$ cat src/rtl/floating_point_pkg.sv
// Shared constants, state encoding and operand-width helper for the FP core stimulus sequencer.
package floating_point_pkg;

    localparam int ROM_AW          = 4;
    localparam int STIM_FIFO_DEPTH = 2;

    typedef enum logic [1:0] {
        ST_IDLE  = 2'd0,
        ST_RUN   = 2'd1,
        ST_DRAIN = 2'd2
    } stim_state_e;

    function automatic int fp_width(input int exp_width, input int man_width);
        return 1 + exp_width + man_width;
    endfunction

endpackage

$ cat src/rtl/floating_point_stim_skid.sv
// Two-entry register FIFO; slot 0 is always the head so the stream outputs come straight from a flop.
module floating_point_stim_skid
    import floating_point_pkg::*;
#(
    parameter int DW = 69,
    localparam int CW = $clog2(STIM_FIFO_DEPTH + 1)
) (
    input  logic          clk,
    input  logic          rst_n,
    input  logic          push,
    input  logic [DW-1:0] push_data,
    input  logic          pop,
    output logic [DW-1:0] head_data,
    output logic [CW-1:0] count
);

    logic [DW-1:0] mem_q [STIM_FIFO_DEPTH];
    logic [DW-1:0] mem_d [STIM_FIFO_DEPTH];
    logic [CW-1:0] cnt_q, cnt_d;

    always_comb begin
        mem_d = mem_q;
        cnt_d = cnt_q;
        unique case ({push, pop})
            2'b10: begin
                mem_d[cnt_q[0]] = push_data;
                cnt_d           = cnt_q + 1'b1;
            end
            2'b01: begin
                mem_d[0] = mem_q[1];
                cnt_d    = cnt_q - 1'b1;
            end
            2'b11: begin
                if (cnt_q == CW'(2)) begin
                    mem_d[0] = mem_q[1];
                    mem_d[1] = push_data;
                end else begin
                    mem_d[0] = push_data;
                end
            end
            default: ;
        endcase
    end

    // NOTE: storage is reset too, because the head slot drives tdata/tuser/tlast, which must read 0 out of reset.
    always_ff @(posedge clk or negedge rst_n) begin
        if (!rst_n) begin
            for (int i = 0; i < STIM_FIFO_DEPTH; i++) mem_q[i] <= '0;
            cnt_q <= '0;
        end else begin
            mem_q <= mem_d;
            cnt_q <= cnt_d;
        end
    end

    assign head_data = mem_q[0];
    assign count     = cnt_q;

endmodule

$ cat src/rtl/floating_point_stim_gen.sv
// Stimulus sequencer: walks the operand ROMs and streams {B, A} pairs to the FP core over AXI4-Stream.
module floating_point_stim_gen
    import floating_point_pkg::*;
#(
    parameter int EXP_WIDTH = 8,
    parameter int MAN_WIDTH = 23,
    parameter int NUM_VEC   = 10,
    localparam int W        = fp_width(EXP_WIDTH, MAN_WIDTH)
) (
    input  logic              clk,
    input  logic              rst_n,
    input  logic              start,
    output logic              busy,
    output logic              done,
    output logic [ROM_AW-1:0] rom_rd_addr,
    input  logic [W-1:0]      rom_a_dout,
    input  logic [W-1:0]      rom_b_dout,
    output logic              m_axis_tvalid,
    input  logic              m_axis_tready,
    output logic [2*W-1:0]    m_axis_tdata,
    output logic              m_axis_tlast,
    output logic [ROM_AW-1:0] m_axis_tuser
);

    localparam int DW  = 2*W + ROM_AW + 1;
    localparam int CW  = ROM_AW + 1;
    localparam int FCW = $clog2(STIM_FIFO_DEPTH + 1);
    localparam int OW  = FCW + 1;
    localparam logic [CW-1:0]     NUM_VEC_C = CW'(NUM_VEC);
    localparam logic [ROM_AW-1:0] LAST_IDX  = ROM_AW'(NUM_VEC - 1);

    stim_state_e       state_q, state_d;
    logic [CW-1:0]     issue_cnt_q, issue_cnt_d;
    logic [ROM_AW-1:0] out_cnt_q, out_cnt_d;
    logic [ROM_AW-1:0] rd_idx_q, rd_idx_d;
    logic              rd_vld_q, rd_vld_d;
    logic              busy_q, busy_d;
    logic              done_q, done_d;

    logic [FCW-1:0]    fifo_cnt;
    logic [DW-1:0]     push_data, head_data;
    logic [OW-1:0]     credit_occ;
    logic              pop, issue;

    assign pop = m_axis_tvalid & m_axis_tready;

    // Occupancy after this cycle counts the read still in flight, so the FIFO can never be overrun.
    assign credit_occ = OW'(fifo_cnt) + OW'(rd_vld_q) - OW'(pop);
    assign issue      = (state_q == ST_RUN) && (issue_cnt_q != NUM_VEC_C) && (credit_occ < OW'(2));

    assign push_data = {rom_b_dout, rom_a_dout, rd_idx_q, rd_idx_q == LAST_IDX};

    always_comb begin
        state_d     = state_q;
        issue_cnt_d = issue_cnt_q;
        out_cnt_d   = out_cnt_q;
        rd_idx_d    = rd_idx_q;
        rd_vld_d    = issue;
        busy_d      = busy_q;
        done_d      = 1'b0;

        if (issue) begin
            issue_cnt_d = issue_cnt_q + 1'b1;
            rd_idx_d    = issue_cnt_q[ROM_AW-1:0];
        end
        if (pop) out_cnt_d = out_cnt_q + 1'b1;

        unique case (state_q)
            ST_IDLE: begin
                if (start) begin
                    state_d     = ST_RUN;
                    issue_cnt_d = '0;
                    out_cnt_d   = '0;
                    busy_d      = 1'b1;
                end
            end
            ST_RUN: begin
                if (issue_cnt_q == NUM_VEC_C) state_d = ST_DRAIN;
            end
            ST_DRAIN: begin
                if (pop && (out_cnt_q == LAST_IDX)) begin
                    state_d = ST_IDLE;
                    busy_d  = 1'b0;
                    done_d  = 1'b1;
                end
            end
            default: state_d = ST_IDLE;
        endcase
    end

    // NOTE: every flop updates with <= so all of them see the same pre-edge values of their neighbours.
    always_ff @(posedge clk or negedge rst_n) begin
        if (!rst_n) begin
            state_q     <= ST_IDLE;
            issue_cnt_q <= '0;
            out_cnt_q   <= '0;
            rd_idx_q    <= '0;
            rd_vld_q    <= 1'b0;
            busy_q      <= 1'b0;
            done_q      <= 1'b0;
        end else begin
            state_q     <= state_d;
            issue_cnt_q <= issue_cnt_d;
            out_cnt_q   <= out_cnt_d;
            rd_idx_q    <= rd_idx_d;
            rd_vld_q    <= rd_vld_d;
            busy_q      <= busy_d;
            done_q      <= done_d;
        end
    end

    floating_point_stim_skid #(
        .DW (DW)
    ) u_skid (
        .clk       (clk),
        .rst_n     (rst_n),
        .push      (rd_vld_q),
        .push_data (push_data),
        .pop       (pop),
        .head_data (head_data),
        .count     (fifo_cnt)
    );

    assign busy          = busy_q;
    assign done          = done_q;
    assign rom_rd_addr   = issue_cnt_q[ROM_AW-1:0];
    assign m_axis_tvalid = (fifo_cnt != '0);
    assign m_axis_tdata  = head_data[DW-1:ROM_AW+1];
    assign m_axis_tuser  = head_data[ROM_AW:1];
    assign m_axis_tlast  = head_data[0];

endmodule

$ cat config.mk
export PLATFORM = ihp-sg13g2
export DESIGN_NAME = floating_point_stim_gen
export DESIGN_NICKNAME = d
export VERILOG_FILES = /design/src/rtl/floating_point_pkg.sv /design/src/rtl/floating_point_stim_skid.sv /design/src/rtl/floating_point_stim_gen.sv
export SDC_FILE = /design/constraint.sdc
export NUM_CORES = 1
export LEC_CHECK = 0
export BUFFER_PORTS_ARGS = -buffer_cell sg13g2_buf_2
export CAP_MARGIN = 20
export CORE_MARGIN = 22
export CORE_UTILIZATION = 44
export DETAILED_ROUTE_END_ITERATION = 12
export GPL_ROUTABILITY_DRIVEN = 0
export HOLD_SLACK_MARGIN = 0.06
export PLACE_DENSITY = 0.67
export SLEW_MARGIN = 20
export SYNTH_ARGS = -nofsm -noshare
export SYNTH_HDL_FRONTEND = slang
export SYNTH_SLANG_ARGS = --single-unit
$ cat constraint.sdc
create_clock -name clk -period 2 [get_ports clk]
set_clock_uncertainty 0.1 [all_clocks]
set_input_delay 0.1 -clock clk [delete_from_list [all_inputs] [get_ports clk]]
set_output_delay 0.1 -clock clk [all_outputs]
set_load 0.01 [all_outputs]
=== After elaboration in Yosys (flattened, before gate mapping) ===
Cells that the tools add are included.

* ROM bits: 0
* Input port bits: 68
* Bits in writable memories: 0
* Latch bits: 0
* Output and inout port bits: 76
* Memories: 0
* Word-level logic and storage cells: 71
* Flip-flop bits (word level): 158

* Shifts and indexed selects: 0
* $add $sub $neg: 6
* Bitwise gates (word level): 2
* Mux-type cells: 23
* $mul: 0
* Eq/ne operators: 14
* Div/mod/pow operators: 0
* Order comparisons: 3
* Reduce and logical (&&, ||, !) cells: 13

{| class="wikitable"
|+ Operator list
! operator !! count
|-
| 69-bit 2-to-1 mux || 3
|-
| 69-bit one-hot mux with 3 select lines || 1
|-
| 138-bit bitwise mux || 1
|-
| 69-bit one-hot mux with 2 select lines || 1
|-
| 69-bit demux with 1-bit select || 1
|-
| 5-bit 2-to-1 mux || 3
|-
| 4-bit 2-to-1 mux || 3
|-
| 2-bit equality test, second input constant || 4
|-
| 4-bit equality test, second input constant || 2
|-
| 2-bit nonzero test || 4
|-
| 2-bit 2-to-1 mux || 3
|-
| 2-bit one-hot mux with 3 select lines || 1
|-
| 3-bit AND reduction || 2
|-
| 5-bit by 1-bit adder with 5-bit output, second input constant || 1
|-
| 5-bit by 4-bit equality test with 1-bit output, second input constant || 1
|-
| 5-bit by 4-bit != test with 1-bit output, second input constant || 1
|-
| 4-bit by 1-bit adder with 4-bit output, second input constant || 1
|-
| 2-bit by 1-bit equality test with 1-bit output, second input constant || 2
|-
| 1-bit logical AND || 4
|-
| 1-bit 2-to-1 mux || 4
|-
| 2-bit by 1-bit != test with 1-bit output, second input constant || 2
|-
| 2-bit != test, second input constant || 2
|-
| 2-bit one-hot mux with 2 select lines || 1
|-
| 2-bit by 1-bit adder with 3-bit output || 1
|-
| 12 further kinds || 12
|}

=== Depth between registers and ports, before layout ===
Gate-level depths: netlist of the first run.

* Depth in word-level cells: 8
* Depth in mapped cells: 9
* Mapped depth without buffers: 4

=== Modules after synthesis ===
A second synthesis of the first run with hierarchy kept.

* Cells, all modules: 784
* Area, all modules: 13597.1 µm²

{| class="wikitable"
|+ Modules (own cells, without submodules)
! module !! cells an instance !! sequential area each (µm²) !! area each (µm²) !! instances
|-
| floating_point_stim_skid || 696 || 6858.4 || 12031.3 || 1
|-
| floating_point_stim_gen || 88 || 881.8 || 1565.8 || 1
|}

=== Worst setup path after synthesis of the first run ===
OpenSTA, ideal clock, no wires.

* Kind: register -> register
* Start: register u_skid.cnt_q[0], in the netlist u_skid.count[0]
* End: register u_skid.mem_q (netlist bit u_skid.head_data[58])
* Slack: 860 ps
* Stages on the path, launching flop included: 10
* Period minus slack after synthesis: 1140 ps
* Buffers on the path: 5
* Arrival: 917 ps
* Setup time: 123 ps
* Data required time: 1777 ps
* Cells stage by stage: dfrbpq_1 buf_16 o21ai_1 buf_4 a21oi_2 buf_8 buf_16 buf_16 a22oi_1 a21oi_2

* Longest elaborated chain between the ends: 7
* Elaborated cells between the ends (all ways): 16
* Classes of those cells: order compare (2); eq/ne (4); mux (5); bitwise (2); reduce/logical (3)

{| class="wikitable"
|+ RTL lines
! element !! line !! RTL
|-
| start, declared || floating_point_stim_skid.sv:19 || <nowiki>logic [CW-1:0] cnt_q, cnt_d;</nowiki>
|-
| start signal, assigned || floating_point_stim_skid.sv:52 || <nowiki>cnt_q <= cnt_d;</nowiki>
|-
| 1-bit inverter with 2-bit output (not written as such) || floating_point_stim_skid.sv:26 || <nowiki>mem_d[cnt_q[0]] = push_data;</nowiki>
|-
| 2-bit >= comparator (not written as such) / 2-bit by 1-bit < comparator with 1-bit output (equally long branches) || floating_point_stim_skid.sv:26 ||
|-
| 1-bit logical AND (not written as such) || floating_point_stim_skid.sv:26 ||
|-
| 69-bit 2-to-1 mux (not written as such) || floating_point_stim_skid.sv:26 ||
|-
| 69-bit demux with 1-bit select || floating_point_stim_skid.sv:26 ||
|-
| 138-bit bitwise mux || floating_point_stim_skid.sv:26 ||
|-
| 69-bit one-hot mux with 3 select lines || floating_point_stim_skid.sv:24 || <nowiki>unique case ({push, pop})</nowiki>
|-
| end signal, assigned || floating_point_stim_skid.sv:51 || <nowiki>mem_q <= mem_d;</nowiki>
|-
| end, declared || floating_point_stim_skid.sv:17 || <nowiki>logic [DW-1:0] mem_q [STIM_FIFO_DEPTH];</nowiki>
|}

Parallel ways exist; a longest one is shown, timed or not.
A chain may end at the register's enable or synchronous reset.

=== Worst setup path in the final report of the first run ===
* Start: register u_skid.cnt_q[0], in the netlist u_skid.count[0]
* End: register u_skid.mem_q (netlist bit u_skid.head_data[10])

The elaborated chain is that of the path after synthesis.

==> results.tsv, run 1 <==
stage	metric	value	unit
synthesis	synth-compound-area-share	0.123	
die	die_w	216	um
synthesis	synth_nets	699	
route	wl_metal2	13500	um
outcome	violations	fanout limit	
timing	rsz0062_at_grt	no	
synthesis	netlist_area	13100	um^2
critical_path	reg2reg_depth	8	
timing	fanout_violations	1	
synthesis	synth_area_leaders	dfrbpq_1 (59%), mux2_1 (10%), a22oi_1 (5.9%), nor2_1 (4.4%), a21oi_1 (4.4%)	
route	ant_nets	0	
route	drt_pass1_iterations	4	
critical_path	startpoint	u_skid.count[0]$_DFFE_PN0P_	
critical_path	crit_fanout	7	
timing	finalCriticalPeriod	1.60	ns
timing	worst_pin_slew	0.357	ns
timing	maxSlewHeadroom	0.858	
critical_path	critical_path.endpoint_type	register	
place	pre_cts_slack	0.405	ns
clock_tree	insertion_delay	0.37	ns
place	place_inst	749	
synthesis	yosysWarnings	1	
worst_hold_path	min_path_type	in -> reg	
clock_tree	cts_root_buf	buf_8	
timing	fin_crit_sh	0.800	
synthesis	yosysMostFrequentCell	dfrbpq_1	
synthesis	synth.avg_cell_area	20.7	um^2
clock_tree	cts_resized	0	
clock_tree	cts.sinks	158	
critical_path	rrSetupSlack	0.40	ns
global_routing	antenna_found_initial	0	
die	die_height	216	um
die	coreArea	29200	um^2
synthesis	synth_comb_area_leader	compound AO/OA/AOI/OAI gates	
synthesis	yosys.area.top_type	dfrbpq_1	
pwr	power_frac_comb	0.256	
critical_path	arrival	1.74	ns
die	start_util	0.447	
die	taps	0	
route	route.vias.total	5269	
clock_tree	clock_path_buffers	3	
critical_path	critPathKind	reg -> reg	
pwr	p_int	10.6	mW
timing	hold_violations	0	
synthesis	ys_ff_latch	158	
outcome	run_status	complete, but fails checks	
synthesis	synth_top_cell_area_share	0.593	
global_routing	grt_pass1_wl	40400	um
pwr	peakVddDrop	9.80	mV
route	vias_per_cell	6.08	
finish	final_layout_size_suffix_gt1_frac	0.246	
clock_tree	h-tree-depth	5	
synthesis	synth.distinct_cells	26	
finish	final_core_util	0.557	
route	routedWlPerCell	29.6	um
route	wl_metal4	251	um
synthesis	synth_cells	631	
synthesis	synth_flop_cell	dfrbpq_1	
pwr	sw_frac_of_total	0.247	
die	dieArea	46800	um^2
global_routing	grt_max_degree	17	
die	rows	45	
finish	diodes	0	
place	port_buffers	143	
timing	max_freq	625	MHz
synthesis	synthMuxAreaShare	0.104	
finish	nNetsFinal	935	
clock_tree	cts_tree	built	
finish	stdcell_count	867	
synthesis	synthTopCellsByCount	dfrbpq_1 (158), nor2_1 (79), buf_1 (78), mux2_1 (75), a22oi_1 (71)	
synthesis	seq_area_frac_synth	0.593	
critical_path	r2r_end	u_skid.head_data[10]$_DFFE_PN0P_	
pwr	seq_power_share	0.500	
critical_path	worstSetupStartpointType	register	
pwr	power	14.0	mW
synthesis	synth-simple-area-share	0.0659	
route	drtIter0Drc	246	
critical_path	worstPathRequired	2.14	ns
pwr	p_clk_frac	0.244	
pwr	p_leak	953	nW
pwr	p_per_area	861	nW/um^2
clock_tree	clk_pin_slew	0.03	ns
timing	report.final.slew_viol_count	0	
route	finalWirelength	25600	um
pwr	p_switching	3.47	mW
place	post-dp-hpwl	19000	um
global_routing	grt_overflow	0	
global_routing	grt.total_usage	0.0735	
timing	finalSetupViolations	0	
timing	final.setup.tns	0	ns
die	ios	144	
critical_path	timing.rr.start	u_skid.count[0]$_DFFE_PN0P_	
route	route.metal3.wl	11900	um
synthesis	synth_xor_area_frac	0.00445	
finish	syn2layout_area_growth	24.7	%
flow_run	cap_violations	0	
route	route.detailed.drc	0	
timing	timing.final.ws_setup	0.400	ns
global_routing	grt_pass1_vias	5804	
critical_path	endpoint	u_skid.head_data[10]$_DFFE_PN0P_	
clock_tree	cts_buffers	49	
placed cells by master (no fill, tap or decap), drive strengths merged, types with 2 or more instances in the layout:
cell type,synthesis,routed
a21oi,75,75
a22oi,71,71
buf,116,283
dfrbpq,158,158
dlygate4sd3,0,67
inv,14,16
mux2,75,75
nand2,4,4
nand2b,3,3
nand3,3,3
nor2,80,80
nor2b,6,6
nor3,5,5
nor4,2,2
o21ai,8,8
or2,2,2
or3,2,2
xnor2,4,4
critical path, stage by stage (launching register included):
cell,delay (ns)
dfrbpq_1,0.22
buf_1,0.13
o21ai_1,0.32
o21ai_1,0.11
buf_2,0.16
buf_1,0.16
buf_1,0.15
nor2_1,0.08
a21oi_1,0.04
metal layers:
layer,up-vias,GRT usage,part of all wire
Metal2,2479,0.178,0.53
Metal1,2740,-,-
Metal3,50,0.122,0.46
Metal5,-,0,0
Metal4,0,0,0.0098
cells by family (layout without fill, tap and decap cells):
logic type / count (synthesis) / after routing
AO/OA/AOI/OAI: 155 / 155
XOR/XNOR: 4 / 4
buffers and inverters: 130 / 366
flip-flops: 158 / 158
multiplexers: 75 / 75
AND/OR/NAND/NOR: 109 / 109
worst min path at each step:
stage | start | endpoint | slack [ns] | cells past startpoint
5_1_grt | rom_a_dout[14] | u_skid.mem_q[19]$_DFFE_PN0P_ | 0.17 | 3
3_5_place_dp | u_skid.head_data[38]$_DFFE_PN0P_ | u_skid.head_data[38]$_DFFE_PN0P_ | 0.20 | 2
6_report | rom_a_dout[14] | u_skid.mem_q[19]$_DFFE_PN0P_ | 0.20 | 3
3_3_place_gp | busy$_DFFE_PN0P_ | busy$_DFFE_PN0P_ | 0.19 | 2
4_1_cts | rom_a_dout[5] | u_skid.mem_q[10]$_DFFE_PN0P_ | 0.17 | 3
2_1_floorplan | rst_n | busy$_DFFE_PN0P_ | 0.1 | 0
metrics by stage:
stage / hold slack [ns] / area (um^2)
finish: 0.199 / 16300
global route: 0.170 / 16300
CTS: 0.173 / 16300
detailed placement: 0.195 / 13700
global placement: 0.191 / 13700
floorplan: 0.0970 / 13100
power by group through the flow:
stage | combinational [mW] | sequential (mW) | clock [mW]
after global routing | 4.00 | 7.13 | 3.60
after floorplan | 3.01 | 6.83 | 0
final | 3.58 | 7.01 | 3.43
after detailed placement | 3.51 | 7.05 | 0
after global placement | 3.42 | 6.99 | 0
after CTS | 3.63 | 7.03 | 3.46
cell type report:
class	instances	area (um^2)
flip-flops and latches	158	7740
clock inverters	2	10.9
repair buffers	301	3070
clock buffers	49	1500
fillers	1490	12900
multi-input cells	343	3880
inverters	14	76.2
sequential cells by signal, summed over array words and instances, names as in the netlist:
signal and cells:
rd_vld_q 1, u_skid.count 2, state_q 2, u_skid.head_data 69, out_cnt_q 4, u_skid.mem_q 69, busy 1, issue_cnt_q 5
rd_idx_q 4, done 1
what timing repair did:
item / CTS / global route
hold buffers: 67 / 0
hold endpoints to repair: 143 / 0
setup buffers: 0 / 0
Note: power is estimated with default switching activity, not from simulation.
==> run 2: changes to the inputs <==
Clock period 2 ns to 1.5 ns, I/O delays scaled along.
==> run 2 against run 1 <==
Against the previous run: clock power increased by 33%; register-to-register slack got worse by 0.28 ns; core utilization increased by 0.97 points; wire length increased by 0.18%; combinational power increased by 40%; the run still ends with fanout limit unresolved; design area increased by 1.7%; sequential power increased by 34%; count of clock-buffer cells in the layout unchanged; first-iteration DRC count decreased by 4.5%.
==> results.tsv, run 2 (synthesis results as in run 1) <==
stage	metric	value	unit
outcome	run_status	complete, but fails checks	
outcome	violations	fanout limit	
timing	hold_slack	0.168	ns
global_routing	grt_pass1_vias	5937	
timing	max_freq	722	MHz
route	vias_per_cell	6.04	
critical_path	reg2reg_depth	8	
global_routing	grt_max_degree	17	
finish	diodes	0	
critical_path	arrival	1.51	ns
place	place_inst	768	
critical_path	worstSetupStartpointType	register	
timing	finalCriticalPeriod	1.38	ns
finish	final_cell_mix	buf_2 (162), dfrbpq_1 (158), nor2_1 (79), buf_1 (79), mux2_1 (75)	
pwr	power	18.9	mW
finish	mostFrequentLayoutCell	buf_2	
flow_run	cap_violations	0	
critical_path	critPathKind	reg -> reg	
timing	fin_crit_sh	0.923	
clock_tree	h-tree-depth	5	
place	placed_area	14000	um^2
die	coreArea	29200	um^2
global_routing	grt.total_usage	0.0734	
clock_tree	cts_tree	built	
clock_tree	clk_pin_slew	0.03	ns
timing	worst_pin_slew	0.344	ns
global_routing	antenna_found_initial	0	
timing	maxSlewHeadroom	0.863	
route	drt_pass1_iterations	4	
route	route.detailed.drc	0	
pwr	p_leak	940	nW
clock_tree	cts.sinks	158	
timing	fanout_violations	1	
timing	rsz0062_at_grt	no	
place	post-dp-hpwl	19100	um
critical_path	r2r_end	u_skid.head_data[5]$_DFFE_PN0P_	
clock_tree	cts_root_buf	buf_8	
route	route.vias.total	5353	
worst_hold_path	holdPathEnd	u_skid.mem_q[67]$_DFFE_PN0P_	
pwr	p_per_area	1140	nW/um^2
die	die_w	216	um
clock_tree	insertion_delay	0.37	ns
critical_path	rrSetupSlack	0.12	ns
pwr	peakVddDrop	25.0	mV
die	dieArea	46800	um^2
timing	hold_violations	0	
finish	nNetsFinal	954	
worst_hold_path	hp-start	rom_b_dout[30]	
critical_path	worstPathRequired	1.62	ns
route	finalWirelength	25700	um
die	ios	144	
route	drtIter0Drc	235	
place	port_buffers	143	
critical_path	crit_fanout	8	
critical_path	critical_path.endpoint_type	register	
die	die_height	216	um
die	rows	45	
timing	finalSetupViolations	0	
route	ant_nets	0	
global_routing	grt_pass1_wl	40300	um
worst_hold_path	min_path_type	in -> reg	
finish	final_layout_size_suffix_gt1_frac	0.266	
clock_tree	cts_setup_buffers	0	
global_routing	grt_overflow	0	
worst_hold_path	whs_path_depth	3	
finish	stdcell_count	886	
timing	report.final.slew_viol_count	0	
clock_tree	clock_path_buffers	3	
route	routedWlPerCell	29.0	um
finish	syn2layout_area_growth	26.9	%
critical_path	timing.rr.start	u_skid.count[0]$_DFFE_PN0P_	
timing	final.setup.tns	0	ns
die	taps	0	
clock_tree	cts_buffers	49	
finish	final_area	16600	um^2
die	start_util	0.447	
[run 2: cell count changes in the layout (fill, tap and decap cells not counted), sizes merged]
cell / previous run / this run
buf: 283 / 302
[run 2: worst max path at each step]
stage | start | to | slack (ns) | depth (start not counted)
floorplan | u_skid.count[0]$_DFFE_PN0P_ | u_skid.head_data[58]$_DFFE_PN0P_ | 0.36 | 9
global placement | u_skid.count[0]$_DFFE_PN0P_ | u_skid.mem_q[54]$_DFFE_PN0P_ | 0.18 | 6
detailed placement | u_skid.count[0]$_DFFE_PN0P_ | u_skid.head_data[59]$_DFFE_PN0P_ | 0.13 | 8
CTS | u_skid.count[0]$_DFFE_PN0P_ | u_skid.head_data[59]$_DFFE_PN0P_ | 0.11 | 8
global route | u_skid.count[0]$_DFFE_PN0P_ | u_skid.head_data[5]$_DFFE_PN0P_ | 0.03 | 8
finish | u_skid.count[0]$_DFFE_PN0P_ | u_skid.head_data[5]$_DFFE_PN0P_ | 0.12 | 8
[run 2: area by class of cell]
type	instances	area (um^2)
clock buffer	49	1500
clock inverter	2	10.9
fill	1473	12700
inverter	14	76.2
multi-input combinational	343	3880
sequential	158	7740
timing repair buffer	320	3360
[run 2: repair_timing]
action	CTS	global route
hold buffers	67	0
endpoints found under the hold margin	149	0
resized for setup	0	3
endpoints found under the setup margin	0	5
[run 2: stage by stage]
| stage | util | worst slack (ns) |
|---|---|---|
| after CTS | 0.567 | 0.114 |
| after global placement | 0.477 | 0.182 |
| after detailed placement | 0.477 | 0.126 |
| after global routing | 0.567 | 0.0253 |
| final | 0.567 | 0.116 |
| after floorplan | - | 0.360 |
[run 2: worst max-delay path, cell delays in order, from the launching register on]
cell	delay, ns
dfrbpq_1	0.23
buf_2	0.12
o21ai_1	0.12
a21oi_2	0.10
buf_4	0.13
buf_8	0.08
buf_2	0.11
a22oi_1	0.10
a21oi_1	0.14
[run 2: power by group]
part | switching (mW) | internal (mW)
Sequential | 0.763 | 8.60
Combinational | 2.50 | 2.51
Clock | 1.39 | 3.16
[run 2: routing by layer]
metal	vias up	track usage	wire length, um
Metal5	-	0	0
Metal4	0	0.00159	295
Metal3	62	0.126	12200
Metal1	2780	-	-
Metal2	2511	0.171	13200
==> run 3: changes to the inputs <==
Settings changed: CORE_UTILIZATION 44 to 56, PLACE_DENSITY 0.67 to 0.82.
==> run 3 against run 2 <==
Against the previous run: the run still ends with fanout limit unresolved; combinational power increased by 1%; sequential share of layout area increased by 0.21 points; die area decreased by 17%; sequential power about the same; critical path type unchanged; design area decreased by 0.44%.
==> results.tsv, run 3 (synthesis results as in run 1) <==
stage	metric	value	unit
outcome	run_status	complete, but fails checks	
timing	report.final.slew_viol_count	0	
finish	final_layout_size_suffix_gt1_frac	0.257	
route	wl_metal4	811	um
die	coreArea	23000	um^2
global_routing	antenna_found_initial	0	
die	die_height	197	um
finish	mostFrequentLayoutCell	dfrbpq_1	
die	taps	0	
clock_tree	cts.sinks	158	
die	ios	144	
critical_path	arrival	1.53	ns
finish	stdcell_count	880	
pwr	p_int	14.2	mW
timing	hold_slack	0.172	ns
finish	syn2layout_area_growth	26.4	%
die	dieArea	38700	um^2
clock_tree	cts_buffers	49	
timing	maxSlewHeadroom	0.883	
critical_path	critical_path.endpoint_type	register	
clock_tree	insertion_delay	0.37	ns
critical_path	worstPathRequired	1.64	ns
critical_path	critPathKind	reg -> reg	
route	drt_pass1_iterations	4	
die	start_util	0.568	
route	route.detailed.drc	0	
clock_tree	cts_setup_buffers	0	
global_routing	grt_pass1_vias	5877	
clock_tree	cts_hold_buf	67	
timing	finalSetupViolations	0	
route	highest_layer	Metal5	
flow_run	cap_violations	0	
pwr	p_leak	571	nW
global_routing	grt_overflow	0	
pwr	p_per_area	1150	nW/um^2
global_routing	grt_pass1_wl	41300	um
pwr	peakVddDrop	37.3	mV
critical_path	timing.rr.start	u_skid.count[1]$_DFFE_PN0P_	
critical_path	rrSetupSlack	0.11	ns
timing	fin_crit_sh	0.929	
place	port_buffers	143	
critical_path	reg2reg_depth	7	
clock_tree	cts_root_buf	buf_8	
place	place_inst	762	
worst_hold_path	min_path_type	in -> reg	
pwr	seq_power_share	0.494	
timing	fanout_violations	1	
timing	max_freq	718	MHz
place	post-dp-hpwl	18800	um
finish	diodes	0	
die	rows	40	
finish	nNetsFinal	948	
timing	final.setup.tns	0	ns
pwr	power	19.0	mW
outcome	violations	fanout limit	
worst_hold_path	whs_path_depth	3	
timing	hold_violations	0	
clock_tree	clk_pin_slew	0.03	ns
route	finalWirelength	26600	um
pwr	p_switching	4.77	mW
timing	worst_pin_slew	0.293	ns
timing	rsz0062_at_grt	no	
worst_hold_path	holdPathEnd	u_skid.mem_q[55]$_DFFE_PN0P_	
critical_path	crit_fanout	8	
pwr	power_frac_comb	0.267	
die	die_w	197	um
route	wl_metal2	14400	um
clock_tree	clock_path_buffers	3	
route	routedWlPerCell	30.2	um
route	vias_per_cell	6.22	
pwr	p_clk_frac	0.239	
clock_tree	h-tree-depth	5	
pwr	sw_frac_of_total	0.251	
global_routing	grt_max_degree	17	
finish	final_cell_mix	dfrbpq_1 (158), buf_2 (154), buf_1 (83), nor2_1 (79), mux2_1 (75)	
route	ant_nets	0	
timing	finalCriticalPeriod	1.39	ns
route	route.metal3.wl	11400	um
clock_tree	cts_resized	0	
critical_path	worstSetupStartpointType	register	
clock_tree	cts_tree	built	
route	drtIter0Drc	316	
route	route.vias.total	5476	
global_routing	grt.total_usage	0.0927	
critical_path	r2r_end	u_skid.head_data[27]$_DFFE_PN0P_	
worst_hold_path	hp-start	rom_b_dout[18]	
## run 3: power groups by stage
stage          logic, mW  registers, mW  clock network (mW)
2_1_floorplan       4.02           9.10                   0
3_3_place_gp        4.66           9.31                   0
3_5_place_dp        4.85           9.41                   0
4_1_cts             5.04           9.38                4.59
5_1_grt             5.56           9.55                4.79
6_report            5.07           9.40                4.55
## run 3: worst max-delay path by stage
stage / startpoint / end / slack, ns / cells after the start
after floorplan: u_skid.count[0]$_DFFE_PN0P_ / u_skid.head_data[58]$_DFFE_PN0P_ / 0.36 / 9
after global routing: u_skid.count[0]$_DFFE_PN0P_ / u_skid.head_data[18]$_DFFE_PN0P_ / 0.03 / 7
after global placement: m_axis_tready / u_skid.mem_q[41]$_DFFE_PN0P_ / 0.21 / 8
final: u_skid.count[1]$_DFFE_PN0P_ / u_skid.head_data[27]$_DFFE_PN0P_ / 0.11 / 7
after CTS: u_skid.count[1]$_DFFE_PN0P_ / u_skid.head_data[27]$_DFFE_PN0P_ / 0.13 / 7
after detailed placement: u_skid.count[1]$_DFFE_PN0P_ / u_skid.head_data[21]$_DFFE_PN0P_ / 0.15 / 7
## run 3: per-stage QoR
step | util | setup WS, ns | area (um^2)
detailed placement | 0.604 | 0.147 | 13900
CTS | 0.717 | 0.126 | 16500
global route | 0.717 | 0.0267 | 16500
global placement | 0.603 | 0.213 | 13900
finish | 0.717 | 0.107 | 16500
floorplan | - | 0.360 | 13100
## run 3: final cells by class
class / count / area, um^2
sequential: 158 / 7740
inverter: 14 / 76.2
clock inverter: 2 / 10.9
clock buffer: 49 / 1500
fill: 904 / 6510
timing repair buffer: 314 / 3280
multi-input combinational: 343 / 3880
## run 3: worst max-delay path, stage by stage (launching register included)
cell	delay, ns
dfrbpq_1	0.24
o21ai_1	0.13
a21oi_2	0.14
buf_4	0.15
buf_2	0.10
buf_1	0.17
a22oi_1	0.13
a21oi_1	0.11
## run 3: per-layer routing
metal | global-route usage | vias up
Metal3 | 0.145 | 142
Metal5 | 0 | -
Metal1 | - | 2772
Metal2 | 0.235 | 2560
Metal4 | 0.000806 | 2
